## config.mk

```make
export PLATFORM = ihp-sg13g2
export DESIGN_NAME = fs_rate_controller
export DESIGN_NICKNAME = d
export VERILOG_FILES = /design/src/rtl/fs_ctrl_pkg.sv /design/src/rtl/fs_frame_counter.sv /design/src/rtl/fs_rate_controller.sv
export SDC_FILE = /design/constraint.sdc
export NUM_CORES = 1
export LEC_CHECK = 0
export BUFFER_PORTS_ARGS = -buffer_cell sg13g2_buf_2
export CORE_MARGIN = 20
export CORE_UTILIZATION = 50
export CTS_CLUSTER_SIZE = 7
export DETAILED_ROUTE_END_ITERATION = 10
export PLACE_DENSITY = 0.74
export RECOVER_POWER = 100
export SLEW_MARGIN = 20
export SYNTH_ARGS = -nofsm -noshare
export SYNTH_HDL_FRONTEND = slang
export SYNTH_SLANG_ARGS = --single-unit
export TNS_END_PERCENT = 20
```

## constraint.sdc

```tcl
create_clock -name clock -period 1.4 [get_ports clock]
set_clock_uncertainty 0.1 [all_clocks]
set_input_delay 0.42 -clock clock [delete_from_list [all_inputs] [get_ports clock]]
set_output_delay 0.42 -clock clock [all_outputs]
set_load 0.1 [all_outputs]
```

## src/rtl/fs_ctrl_pkg.sv

```systemverilog
// Shared definitions for the sample-clock rate controller.
//  - fs_state_e : controller FSM encoding (IDLE / RUN / STOPPING)
//  - FS_CNT_W, FS_DEFAULT_DIV, FS_FRAME_LEN : parameter defaults
//  - fs_active() : true while the divider is counting
package fs_ctrl_pkg;

  localparam int FS_CNT_W       = 16;
  localparam int FS_DEFAULT_DIV = 8;
  localparam int FS_FRAME_LEN   = 69;

  typedef enum logic [1:0] {
    ST_IDLE     = 2'd0,
    ST_RUN      = 2'd1,
    ST_STOPPING = 2'd2
  } fs_state_e;

  // STOPPING still counts: the current period must finish cleanly.
  function automatic logic fs_active(input fs_state_e st);
    return (st == ST_RUN) || (st == ST_STOPPING);
  endfunction

endpackage

```

## src/rtl/fs_frame_counter.sv

```systemverilog
// Tick-driven modulo-FRAME_LEN counter.
// Ports:
//  clock        in  system clock
//  reset        in  synchronous reset, active-high
//  tick         in  one-cycle sample enable; advances the count
//  clear        in  forces the count back to 0 (controller returning to IDLE)
//  frame_start  out high with the tick that lands on count 0
module fs_frame_counter #(
  parameter int FRAME_LEN = 69
) (
  input  logic clock,
  input  logic reset,
  input  logic tick,
  input  logic clear,
  output logic frame_start
);

  localparam int CW = $clog2(FRAME_LEN + 1);
  localparam logic [CW-1:0] LAST = CW'(FRAME_LEN - 1);

  logic [CW-1:0] count_reg;
  logic [CW-1:0] count_next;

  always_comb begin
    count_next = count_reg;
    if (clear) begin
      count_next = '0;
    end else if (tick) begin
      count_next = (count_reg == LAST) ? '0 : count_reg + 1'b1;
    end
  end

  always_ff @(posedge clock) begin
    if (reset) begin
      count_reg <= '0;
    end else begin
      count_reg <= count_next;
    end
  end

  assign frame_start = tick && (count_reg == '0);

endmodule

```

## src/rtl/fs_rate_controller.sv

```systemverilog
// Sample-clock divider controller: produces a 50% duty divided clock and a
// one-cycle sample_tick from the system clock, with glitch-free start/stop
// and divisor reloads that only take effect at period boundaries.
// Optional feature macro: FS_FRAME_COUNT_EN (adds the frame counter that
// drives frame_start; without it frame_start is held at 0).
// Ports:
//  clock        in   system clock
//  reset        in   synchronous reset, active-high
//  start        in   pulse: begin generating the sample clock
//  stop         in   pulse: stop at the end of the current full period
//  div_in       in   new half-period terminal count
//  div_valid    in   div_in valid
//  div_ready    out  high when no reload is pending
//  div_err      out  one-cycle pulse: a zero divisor was accepted and clamped to 1
//  clock_out    out  divided sample clock
//  sample_tick  out  one-cycle pulse in the first high cycle of clock_out
//  frame_start  out  one-cycle pulse on tick 0 of each frame
//  running      out  high in RUN/STOPPING
module fs_rate_controller
  import fs_ctrl_pkg::*;
#(
  parameter int CNT_W       = FS_CNT_W,
  parameter int DEFAULT_DIV = FS_DEFAULT_DIV,
  parameter int FRAME_LEN   = FS_FRAME_LEN
) (
  input  logic             clock,
  input  logic             reset,
  input  logic             start,
  input  logic             stop,
  input  logic [CNT_W-1:0] div_in,
  input  logic             div_valid,
  output logic             div_ready,
  output logic             div_err,
  output logic             clock_out,
  output logic             sample_tick,
  output logic             frame_start,
  output logic             running
);

  fs_state_e        state_reg, state_next;
  logic [CNT_W-1:0] cnt_reg, cnt_next;
  logic             clk_reg, clk_next;
  logic [CNT_W-1:0] div_active_reg, div_active_next;
  logic [CNT_W-1:0] pend_div_reg, pend_div_next;
  logic             pend_valid_reg, pend_valid_next;
  logic             err_reg, err_next;
  logic             tick_reg, tick_next;

  logic active;
  logic wrap;
  logic accept;

  assign active = fs_active(state_reg);
  assign wrap   = (cnt_reg == div_active_reg);
  assign accept = div_valid && !pend_valid_reg;

  always_comb begin
    state_next      = state_reg;
    cnt_next        = cnt_reg;
    clk_next        = clk_reg;
    div_active_next = div_active_reg;
    pend_div_next   = pend_div_reg;
    pend_valid_next = pend_valid_reg;
    err_next        = 1'b0;
    tick_next       = 1'b0;

    // Capture a new divisor; zero would stall the divider, so clamp it.
    if (accept) begin
      pend_valid_next = 1'b1;
      pend_div_next   = (div_in == '0) ? CNT_W'(1) : div_in;
      err_next        = (div_in == '0);
    end

    case (state_reg)
      ST_IDLE: begin
        cnt_next = '0;
        clk_next = 1'b0;
        // Nothing is being divided, so a pending reload can land right away.
        if (pend_valid_reg) begin
          div_active_next = pend_div_reg;
          pend_valid_next = 1'b0;
        end
        if (start && !stop) begin
          state_next = ST_RUN;
        end
      end

      ST_RUN, ST_STOPPING: begin
        if (state_reg == ST_RUN && stop) begin
          state_next = ST_STOPPING;
        end
        if (wrap) begin
          cnt_next = '0;
          clk_next = !clk_reg;
          if (!clk_reg) begin
            // Rising wrap: the next cycle is the first high cycle.
            tick_next = 1'b1;
          end else begin
            // Falling wrap closes a full period: the only safe point to
            // change the divisor (cnt restarts at 0) or to stop.
            if (pend_valid_reg) begin
              div_active_next = pend_div_reg;
              pend_valid_next = 1'b0;
            end
            if (state_reg == ST_STOPPING) begin
              state_next = ST_IDLE;
            end
          end
        end else begin
          cnt_next = cnt_reg + 1'b1;
        end
      end

      default: begin
        state_next = ST_IDLE;
        cnt_next   = '0;
        clk_next   = 1'b0;
      end
    endcase
  end

  always_ff @(posedge clock) begin
    if (reset) begin
      state_reg      <= ST_IDLE;
      cnt_reg        <= '0;
      clk_reg        <= 1'b0;
      div_active_reg <= CNT_W'(DEFAULT_DIV);
      pend_div_reg   <= '0;
      pend_valid_reg <= 1'b0;
      err_reg        <= 1'b0;
      tick_reg       <= 1'b0;
    end else begin
      state_reg      <= state_next;
      cnt_reg        <= cnt_next;
      clk_reg        <= clk_next;
      div_active_reg <= div_active_next;
      pend_div_reg   <= pend_div_next;
      pend_valid_reg <= pend_valid_next;
      err_reg        <= err_next;
      tick_reg       <= tick_next;
    end
  end

  assign div_ready   = !pend_valid_reg;
  assign div_err     = err_reg;
  assign clock_out   = clk_reg;
  assign sample_tick = tick_reg;
  assign running     = active;

`ifdef FS_FRAME_COUNT_EN
  logic frame_clear;
  // Frames restart from tick 0 after a controlled stop.
  assign frame_clear = (state_reg == ST_STOPPING) && (state_next == ST_IDLE);

  fs_frame_counter #(
    .FRAME_LEN(FRAME_LEN)
  ) u_frame_counter (
    .clock      (clock),
    .reset      (reset),
    .tick       (tick_reg),
    .clear      (frame_clear),
    .frame_start(frame_start)
  );
`else
  // No frame counter in this build; the term keeps FRAME_LEN referenced
  // and is constant 0.
  assign frame_start = 1'b0 && (FRAME_LEN > 0);
`endif

endmodule

```

## Yosys cells after proc, flatten, opt, wreduce, memory -nomap -nowiden

Index checks and enable logic that the tools add are counted.

| storage, ports and cells | value |
|---|---|
| input bits | 21 |
| logic and storage cells | 51 |
| register bits after elaboration | 54 |
| output and inout bits | 6 |

| operators by class | value |
|---|---|
| reduce and logical (&&, ||, !) cells | 16 |
| equal/unequal tests | 6 |
| muxes and demuxes | 17 |
| bitwise logic cells | 3 |
| add/sub/neg operators | 1 |

Operator list:

| operator | number |
|---|---|
| 16-bit two-way mux | 4 |
| 16-bit case mux with 2 select lines | 1 |
| 16-bit by 1-bit adder with 16-bit output (second input constant) | 1 |
| 16-bit == test | 1 |
| 16-bit logical NOT | 1 |
| 2-bit two-way mux | 5 |
| 2-bit != test (second input constant) | 3 |
| 2-bit OR reduction | 3 |
| 3-bit OR reduction | 2 |
| 1-bit two-way mux | 5 |
| 2-bit case mux with 2 select lines | 1 |
| 1-bit logical AND | 3 |
| 1-bit logical NOT | 3 |
| 1-bit inverter | 3 |
| 3-bit AND reduction | 1 |
| 2-bit by 1-bit == test with 1-bit output (second input constant) | 1 |
| 2-bit == test (second input constant) | 1 |
| 2-bit logical NOT | 1 |
| 1-bit case mux with 2 select lines | 1 |
| 2-bit nonzero test | 1 |
| 1-bit logical OR | 1 |

## Depth between registers and ports, before layout

Gate-level depths: netlist (run 1).

| depth | value |
|---|---|
| depth in word-level cells | 7 |
| depth in mapped cells | 7 |
| mapped depth without buffers | 5 |

## Worst setup path after synthesis (run 1)

Ideal clock, no wire load.

| path | value |
|---|---|
| path kind | flip-flop to flip-flop |
| start point | reg state_reg[1] |
| end point | reg cnt_reg[10] |
| required time | 1,178 ps |
| buffers on the path | 1 |
| cell stages (with the launch flop) | 6 |
| data arrival time | 1,538 ps |
| setup time | 122 ps |
| period minus slack after synthesis | 1,760 ps |
| setup slack | -360 ps |
| cell sequence | dfrbpq_1 xor2_1 nand2b_1 nand2b_1 buf_1 nor2_1 |

| on the way | value |
|---|---|
| cells in the longest elaborated chain, start to end | 4 |
| elaborated cells on any way between the ends | 5 |
| those cells by class | eq/ne: 2; bitwise: 1; reduce/logical: 2 |

Ends and longest elaborated chain:

| what | line | text |
|---|---|---|
| start, declared | fs_rate_controller.sv:40 | `fs_state_e state_reg, state_next;` |
| start signal, assigned | fs_rate_controller.sv:133 | `state_reg <= state_next;` |
| 2-bit by 1-bit == test with 1-bit output / 2-bit == test (equally long branches) | fs_rate_controller.sv:74 | `case (state_reg)` |
| 2-bit OR reduction * | fs_rate_controller.sv:74 |  |
| 1-bit inverter (no source line) * | - |  |
| 3-bit OR reduction (no source line) * | - |  |
| end signal, assigned | fs_rate_controller.sv:134 | `cnt_reg <= cnt_next;` |
| end, declared | fs_rate_controller.sv:41 | `logic [CNT_W-1:0] cnt_reg, cnt_next;` |

Every way passes the cells marked *; elsewhere a longest branch is shown, timed or not.
A chain may end at the register's enable or synchronous reset.

## Worst setup path in the final report (run 1)

| path | value |
|---|---|
| start point | reg div_active_reg[13] |
| end point | reg div_active_reg[2] |

| on the way | value |
|---|---|
| cells in the longest elaborated chain, start to end | 3 |

Ends and longest elaborated chain:

| what | line | text |
|---|---|---|
| start, declared | fs_rate_controller.sv:43 | `logic [CNT_W-1:0] div_active_reg, div_active_next;` |
| start signal, assigned | fs_rate_controller.sv:127 | `div_active_reg <= CNT_W'(DEFAULT_DIV);` |
| start signal, assigned | fs_rate_controller.sv:136 | `div_active_reg <= div_active_next;` |
| 16-bit == test | fs_rate_controller.sv:54 | `assign wrap = (cnt_reg == div_active_reg);` |
| 2-bit != test (no source line) | - |  |
| 3-bit AND reduction (no source line) | - |  |

Every way passes these cells.

==> results.yml, run 1 <==
outcome:
  run_status: "complete, no violations"
die:
  die_h_um: 138
  ios: 27
  start_util_pct: 52.3
  core_area_mm2: 0.00925
  taps: 0
  std_cell_rows: 25
  dieArea_mm2: 0.0191
  die_w_um: 138
clock_tree:
  cts_tree: "built"
  cts_sinks: 54
  path_clk_slew_ns: 0.05
  cts_buffer_depth: 2
  h-tree-depth: 3
  clock_latency_ns: 0.24
  ctsHoldBuffers: 0
  numCtsBuffers: 9
  root_buffer: "buf_4"
worst_setup_path:
  cp_max_fo: 8
  crit_buf_inv: 2
  start_kind: "flop"
  endpoint_kind: "flop"
  cp_slowest_cell: "dfrbpq_1"
  slowest_delay_ns: 0.19
  cp_cell_sequence: "xor2_1, nor4_2, nand4_1, o21ai_1, buf_2, buf_8, mux2_1"
  arrival_ns: 1.39
  critPathTopFamily: "simple AND/OR/NAND/NOR gates"
  critPathKind: "reg -> reg"
  required_ns: 1.42
finish:
  final_cells: 385
  final_cell_mix: "tiehi, dfrbpq_1, buf_1"
  drive_gt1_share_pct: 14.0
  final_common_cell: "tiehi"
  nets: 401
  area_growth_pct: 22.5
  diodes: 0
global_route:
  grt_pass1_wl_um: 12000
  grt_usage_pct: 5.47
  grt_pass1_vias: 2082
  globalRouteOverflowTotal: 0
  grt_max_degree: 9
  antenna_found_initial: 0
timing:
  fmax_ghz: 0.733
  min_period_ns: 1.37
  drv_fanout: 0
  rsz0062_at_grt: "true"
  maxSlewHeadroom_pct: 83.2
  min_period_over_period_pct: 97.5
  worst_slew_pin_slew_ns: 0.422
  setup_violations: 0
  drv_slew: 0
  hold_violations: 0
placement:
  port_buffers: 25
  place_inst: 368
  dpl.hpwl_um: 5910
  routabilityCongestion: 0.513
detailed_routing:
  drt_wl_total_um: 7370
  wl_metal2_um: 4160
  wl_metal4_um: 52
  dr_wl_metal3_um: 3160
  drc: 0
  wire_per_inst_um: 19.1
  route.vias.total: 1917
  drtIter0Drc: 92
  ant_nets: 0
  firstDrtPassIters: 4
  viasPerCell: 4.98
min_path:
  hp-class: "reg -> reg"
power_and_ir_drop:
  p_leak_nw: 229
  p_total_w: 0.00302
  vdd_drop_max_v: 0.00260
  p_per_area_mw_per_mm2: 509
synth:
  netlist_area_mm2: 0.00484
  synth-seq-cells: 54
  avgSynthCellArea_um2: 18.2
  yosysUniqueCellTypes: 26
  synthCells: 266
  ys_warn_count: 1
  yosysSeqAreaShare_pct: 54.7
  synth_flop_cell: "dfrbpq_1"
flow_run:
  cap_viol_max_count: 0
[routing by layer]
| metal | GRT usage [%] | up-vias | share of wire (%) |
|---|---|---|---|
| Metal1 | - | 1104 | - |
| Metal2 | 14.3 | 797 | 56 |
| Metal3 | 8.32 | 16 | 43 |
| Metal4 | 0 | 0 | 0.71 |
| Metal5 | 0 | - | 0 |
[cell families (layout without fill, tap and decap cells)]
group	Yosys count	count (layout)	synth area share [%]
muxes	16	16	6.00
AOI/OAI and AO/OA	20	20	3.75
DFF	54	54	54.7
buffers and inverters	17	83	2.92
xor gates and xnor gates	33	33	9.90
other	2	55	0.300
and+or+nand+nor	124	124	22.5
[final timing paths]
kind / start / endpoint / slack (ns) / cells after the start
setup reg to reg: div_active_reg[13] / div_active_reg[2] / 0.03 / 7
hold / removal: pend_div_reg[9] / pend_div_reg[9] / 0.20 / 2
setup / recovery: div_active_reg[13] / div_active_reg[2] / 0.03 / 7
hold reg to reg: pend_div_reg[9] / pend_div_reg[9] / 0.20 / 2
[stage by stage]
step	setup TNS, ns	util, %	cell area (um^2)	hold WS (ns)	setup WS [ns]
final	0	64.1	5930	0.202	0.0349
after global routing	-0.983	64.1	5930	0.208	-0.0728
after CTS	0	64.0	5920	0.206	0.00687
after detailed placement	-0.240	61.7	5710	0.191	-0.0257
after global placement	0	61.7	5710	0.184	0.0207
after floorplan	-4.83	-	5280	0.168	-0.302
[worst min-delay path, delay by kind of cell (launching register included)]
kind             cells  cell delay [ns]
AO/OA/AOI/OAI        1             0.05
flip-flops           1             0.18
AND/OR/NAND/NOR      1             0.03
[power breakdown]
group          total [W]  switching (W)  internal (W)
registers        0.00215      0.0000182       0.00213
clock network   0.000619       0.000338      0.000282
logic           0.000243       0.000131      0.000112
total            0.00302       0.000487       0.00253
[synthesized netlist by cell type (4+ instances only)]
cell,n,area share [%]
nor4_1,8,1.8
nor2b_1,32,6.0
dfrbpq_1,54,55
buf_1,12,1.8
nor2_1,20,3.0
nand2_1,34,5.1
nand3_1,6,1.1
xor2_1,26,7.8
mux2_1,16,6.0
xnor2_1,7,2.1
a21oi_1,17,3.2
nor3_1,5,0.94
and4_1,4,1.2
nand4_1,6,1.3
[area by class of cell]
type / count / area [um^2]
clock buffer: 14 / 167
clock inverter: 2 / 10.9
fill: 497 / 3330
inverter: 3 / 16.3
multi-input combinational: 193 / 2100
sequential: 54 / 2650
tie: 55 / 399
timing repair buffer: 64 / 581
[repair_timing]
| action | 4_1_cts | 5_1_grt |
|---|---|---|
| setup buffers | 1 | 0 |
| gates resized for setup | 3 | 4 |
| pin swaps | 2 | 3 |
| endpoints found under the setup margin | 15 | 27 |
(Power assumes the default switching activity.)
==> inputs of run 2 (changes only) <==
Settings changed: CTS_BUF_LIST from default to sg13g2_buf_8.
==> run 2 against run 1 <==
Count of clock-buffer cells in the layout down 5; setup slack worse by 0.0031 ns; total power up 8.6%; via count up 1.1%; routed wire length up 1.1%; cell count unchanged; combinational power about the same; critical path type unchanged; register-to-register slack about the same; maximum frequency down 0.23%; critical path depth unchanged.
==> results.yml, run 2 (synthesis results as in run 1) <==
placement:
  routabilityCongestion: 0.513
  dpl.hpwl_um: 5910
  port_buffers: 25
global_route:
  antenna_found_initial: 0
  globalRouteOverflowTotal: 0
  grt_usage_pct: 5.65
  grt_pass1_vias: 2092
  grt_pass1_wl_um: 12100
  grt_max_degree: 9
die:
  ios: 27
  taps: 0
  core_area_mm2: 0.00925
  dieArea_mm2: 0.0191
  die_w_um: 138
  std_cell_rows: 25
  die_h_um: 138
  start_util_pct: 52.3
clock_tree:
  root_buffer: "buf_8"
  h-tree-depth: 3
  path_clk_slew_ns: 0.03
  cts_buffer_depth: 2
  clock_latency_ns: 0.18
  cts_tree: "built"
  ctsHoldBuffers: 0
  numCtsBuffers: 9
  cts_sinks: 54
detailed_routing:
  dr_wl_metal3_um: 3210
  dr.max_layer_used: "Metal4"
  firstDrtPassIters: 4
  wl_metal4_um: 198
  route.vias.total: 1938
  wire_per_inst_um: 19.3
  drc: 0
  viasPerCell: 5.03
  drtIter0Drc: 133
  drt_wl_total_um: 7450
  wl_metal2_um: 4040
  ant_nets: 0
worst_setup_path:
  critPathTopFamily: "simple AND/OR/NAND/NOR gates"
  critPathKind: "reg -> reg"
  cp_max_fo: 8
  arrival_ns: 1.32
  crit_buf_inv: 2
  cp_slowest_cell: "dfrbpq_2"
  start_kind: "flop"
  required_ns: 1.36
  slowest_delay_ns: 0.19
  endpoint_kind: "flop"
  cp_cell_sequence: "xor2_1, nor4_2, nand4_1, o21ai_1, buf_2, buf_8, mux2_1"
timing:
  fmax_ghz: 0.731
  worst_slew_pin_slew_ns: 0.422
  rsz0062_at_grt: "true"
  whs_ns: 0.196
  hold_violations: 0
  maxSlewHeadroom_pct: 83.2
  min_period_ns: 1.37
  drv_fanout: 0
  setup_violations: 0
  min_period_over_period_pct: 97.7
  drv_slew: 0
min_path:
  hp-class: "reg -> reg"
finish:
  drive_gt1_share_pct: 13.5
  diodes: 0
  final_common_cell: "tiehi"
  nets: 401
  final_cell_mix: "tiehi, dfrbpq_1, buf_1"
  area_growth_pct: 23.7
  final_util_pct: 64.7
power_and_ir_drop:
  p_leak_nw: 226
  vdd_drop_max_v: 0.00269
  p_per_area_mw_per_mm2: 547
  p_total_w: 0.00327
flow_run:
  cap_viol_max_count: 0
outcome:
  run_status: "complete, no violations"
[run 2: final cells by class]
type	instances	area [um^2]
Multi-Input combinational cell	193	2090
Fill cell	502	3270
Timing Repair Buffer	64	573
Clock buffer	9	212
Sequential cell	54	2660
Inverter	3	16.3
Tie cell	55	399
Clock inverter	7	38.1
[run 2: where the power goes]
part / internal (W) / switching, W / total [W]
sequential: 0.00215 / 0.0000182 / 0.00216
clock: 0.000489 / 0.000380 / 0.000869
combinational: 0.000111 / 0.000130 / 0.000241
[run 2: what timing repair did]
item                       in CTS  in global routing
pin swaps                       2                  4
gates resized for setup         2                  5
setup endpoints to repair      15                 26
setup buffers                   1                  0
[run 2: final timing paths]
check / from / to / slack [ns] / depth (start not counted)
max: cnt_reg[9] / div_active_reg[2] / 0.03 / 7
min: pend_div_reg[9] / pend_div_reg[9] / 0.20 / 2
max reg2reg: cnt_reg[9] / div_active_reg[2] / 0.03 / 7
min reg2reg: pend_div_reg[9] / pend_div_reg[9] / 0.20 / 2
[run 2: tightest hold or removal path: stages (launching register included)]
cell,delay [ns]
dfrbpq_1,0.18
nand2_1,0.03
a21oi_1,0.05
[run 2: routing by layer]
layer   GRT usage [%]  up-vias
Metal1              -     1104
Metal2           14.6      808
Metal3           8.68       26
Metal4         0.0483        0
Metal5              0        -
[run 2: metrics by stage]
stage | instance area [um^2] | cells | TNS, ns | setup slack [ns]
after floorplan | 5280 | 319 | -4.83 | -0.302
after global placement | 5710 | 368 | 0 | 0.0207
after detailed placement | 5710 | 368 | -0.240 | -0.0257
after CTS | 5990 | 385 | 0 | 0.00311
after global routing | 5990 | 385 | -0.844 | -0.0666
final | 5990 | 385 | 0 | 0.0318
==> inputs of run 3 (changes only) <==
Settings changed: CORE_MARGIN 20 to 22.
==> run 3 against run 2 <==
Flip-flop and latch count unchanged; total power decreased by 0.11%; critical path depth unchanged; die area increased by 5.9%; critical path type unchanged.
==> results.yml, run 3 (synthesis results as in run 1) <==
detailed_routing:
  firstDrtPassIters: 4
  viasPerCell: 5.04
  drc: 0
  ant_nets: 0
  drt_wl_total_um: 7560
  route.vias.total: 1935
  drtIter0Drc: 116
  wire_per_inst_um: 19.7
worst_setup_path:
  endpoint_kind: "flop"
  critPathLaunch: "div_active_reg[13]"
  r2r-start: "div_active_reg[13]"
  cp_max_fo: 8
  critPathKind: "reg -> reg"
  arrival_ns: 1.31
  required_ns: 1.36
  start_kind: "flop"
timing:
  fmax_ghz: 0.739
  whs_ns: 0.195
  drv_slew: 0
  maxSlewHeadroom_pct: 83.3
  worst_slew_pin_slew_ns: 0.419
  setup_violations: 0
  hold_violations: 0
  rsz0062_at_grt: "true"
  drv_fanout: 0
  min_period_over_period_pct: 96.7
  layout_setup_ws_ns: 0.0465
  min_period_ns: 1.35
power_and_ir_drop:
  clkPwrFrac_pct: 26.3
  p_total_w: 0.00327
  swShare_pct: 16.0
  p_leak_nw: 228
  p_int_w: 0.00275
  seq_power_share_pct: 66.2
  vdd_drop_max_v: 0.00473
  p_switching_w: 0.000525
  power_frac_comb_pct: 7.5
  p_per_area_mw_per_mm2: 543
placement:
  routabilityCongestion: 0.510
  place_ws_ns: -0.00410
  dpl.hpwl_um: 6010
  port_buffers: 25
min_path:
  hp-class: "reg -> reg"
  hold_start: "pend_div_reg[4]"
clock_tree:
  ctsHoldBuffers: 0
  h-tree-depth: 3
  root_buffer: "buf_8"
  clock_latency_ns: 0.18
  path_clk_slew_ns: 0.03
  cts_sinks: 54
  numCtsBuffers: 9
  cts_buffer_depth: 2
  cts_tree: "built"
die:
  core_area_mm2: 0.00925
  taps: 0
  die_h_um: 142
  start_util_pct: 52.3
  die_w_um: 142
  std_cell_rows: 25
  ios: 27
  dieArea_mm2: 0.0203
finish:
  nets: 401
  drive_gt1_share_pct: 15.6
  diodes: 0
  fillers: 476
  area_growth_pct: 24.6
  final_cell_mix: "tiehi, dfrbpq_1, buf_1"
  final_common_cell: "tiehi"
global_route:
  grt_pass1_wl_um: 12500
  grt_max_degree: 9
  grt_usage_pct: 5.64
  antenna_found_initial: 0
  grt_pass1_vias: 2049
  globalRouteOverflowTotal: 0
flow_run:
  cap_viol_max_count: 0
outcome:
  run_status: "complete, no violations"
-- run 3: area by class of cell --
type | instances | area [um^2] | area share, %
Clock buffer | 9 | 212 | 3.52
Timing Repair Buffer | 64 | 586 | 9.72
Inverter | 3 | 16.3 | 0.271
Clock inverter | 6 | 32.7 | 0.542
Sequential cell | 54 | 2660 | 44.2
Tie cell | 55 | 399 | 6.62
Multi-Input combinational cell | 193 | 2120 | 35.2
-- run 3: routing by layer --
metal / track usage (%) / wire, um / vias to the layer above / part of all wire (%)
Metal1: - / - / 1104 / -
Metal2: 15.1 / 4370 / 814 / 58
Metal3: 8.29 / 3120 / 17 / 41
Metal4: 0 / 70 / 0 / 0.93
Metal5: 0 / 0 / - / 0
-- run 3: repair_timing --
item	in CTS	in global routing
pin swaps	1	4
gates cloned	0	0
hold endpoints to repair	0	0
setup buffers	0	2
resized for setup	3	9
setup endpoints to repair	15	28
-- run 3: final timing paths --
kind	cells past startpoint	end	slack (ns)
worst min-delay path	2	pend_div_reg[4]	0.20
worst max-delay path	7	div_active_reg[5]	0.05
worst min register to register	2	pend_div_reg[4]	0.20
worst max register to register	7	div_active_reg[5]	0.05
-- run 3: critical path: stages, from the launching register on --
cell      delay (ns)
dfrbpq_2        0.19
xor2_1          0.12
nor4_2          0.16
nand4_1         0.17
o21ai_1         0.12
buf_2           0.13
buf_8           0.10
mux2_1          0.16
-- run 3: per-stage QoR --
stage / cell area [um^2] / utilization (%) / TNS (ns) / cells
3_3_place_gp: 5720 / 61.8 / 0 / 367
2_1_floorplan: 5280 / - / -4.83 / 319
4_1_cts: 6000 / 64.8 / 0 / 382
5_1_grt: 6030 / 65.1 / -0.318 / 384
6_report: 6030 / 65.1 / 0 / 384
3_5_place_dp: 5720 / 61.8 / -0.00410 / 367
-- run 3: power groups by stage --
stage	Clock, W	Combinational, W	Sequential [W]
after CTS	0.000885	0.000242	0.00216
after detailed placement	0	0.000238	0.00219
after global routing	0.000941	0.000267	0.00217
after global placement	0	0.000235	0.00218
final	0.000861	0.000244	0.00217
after floorplan	0	0.000166	0.00218
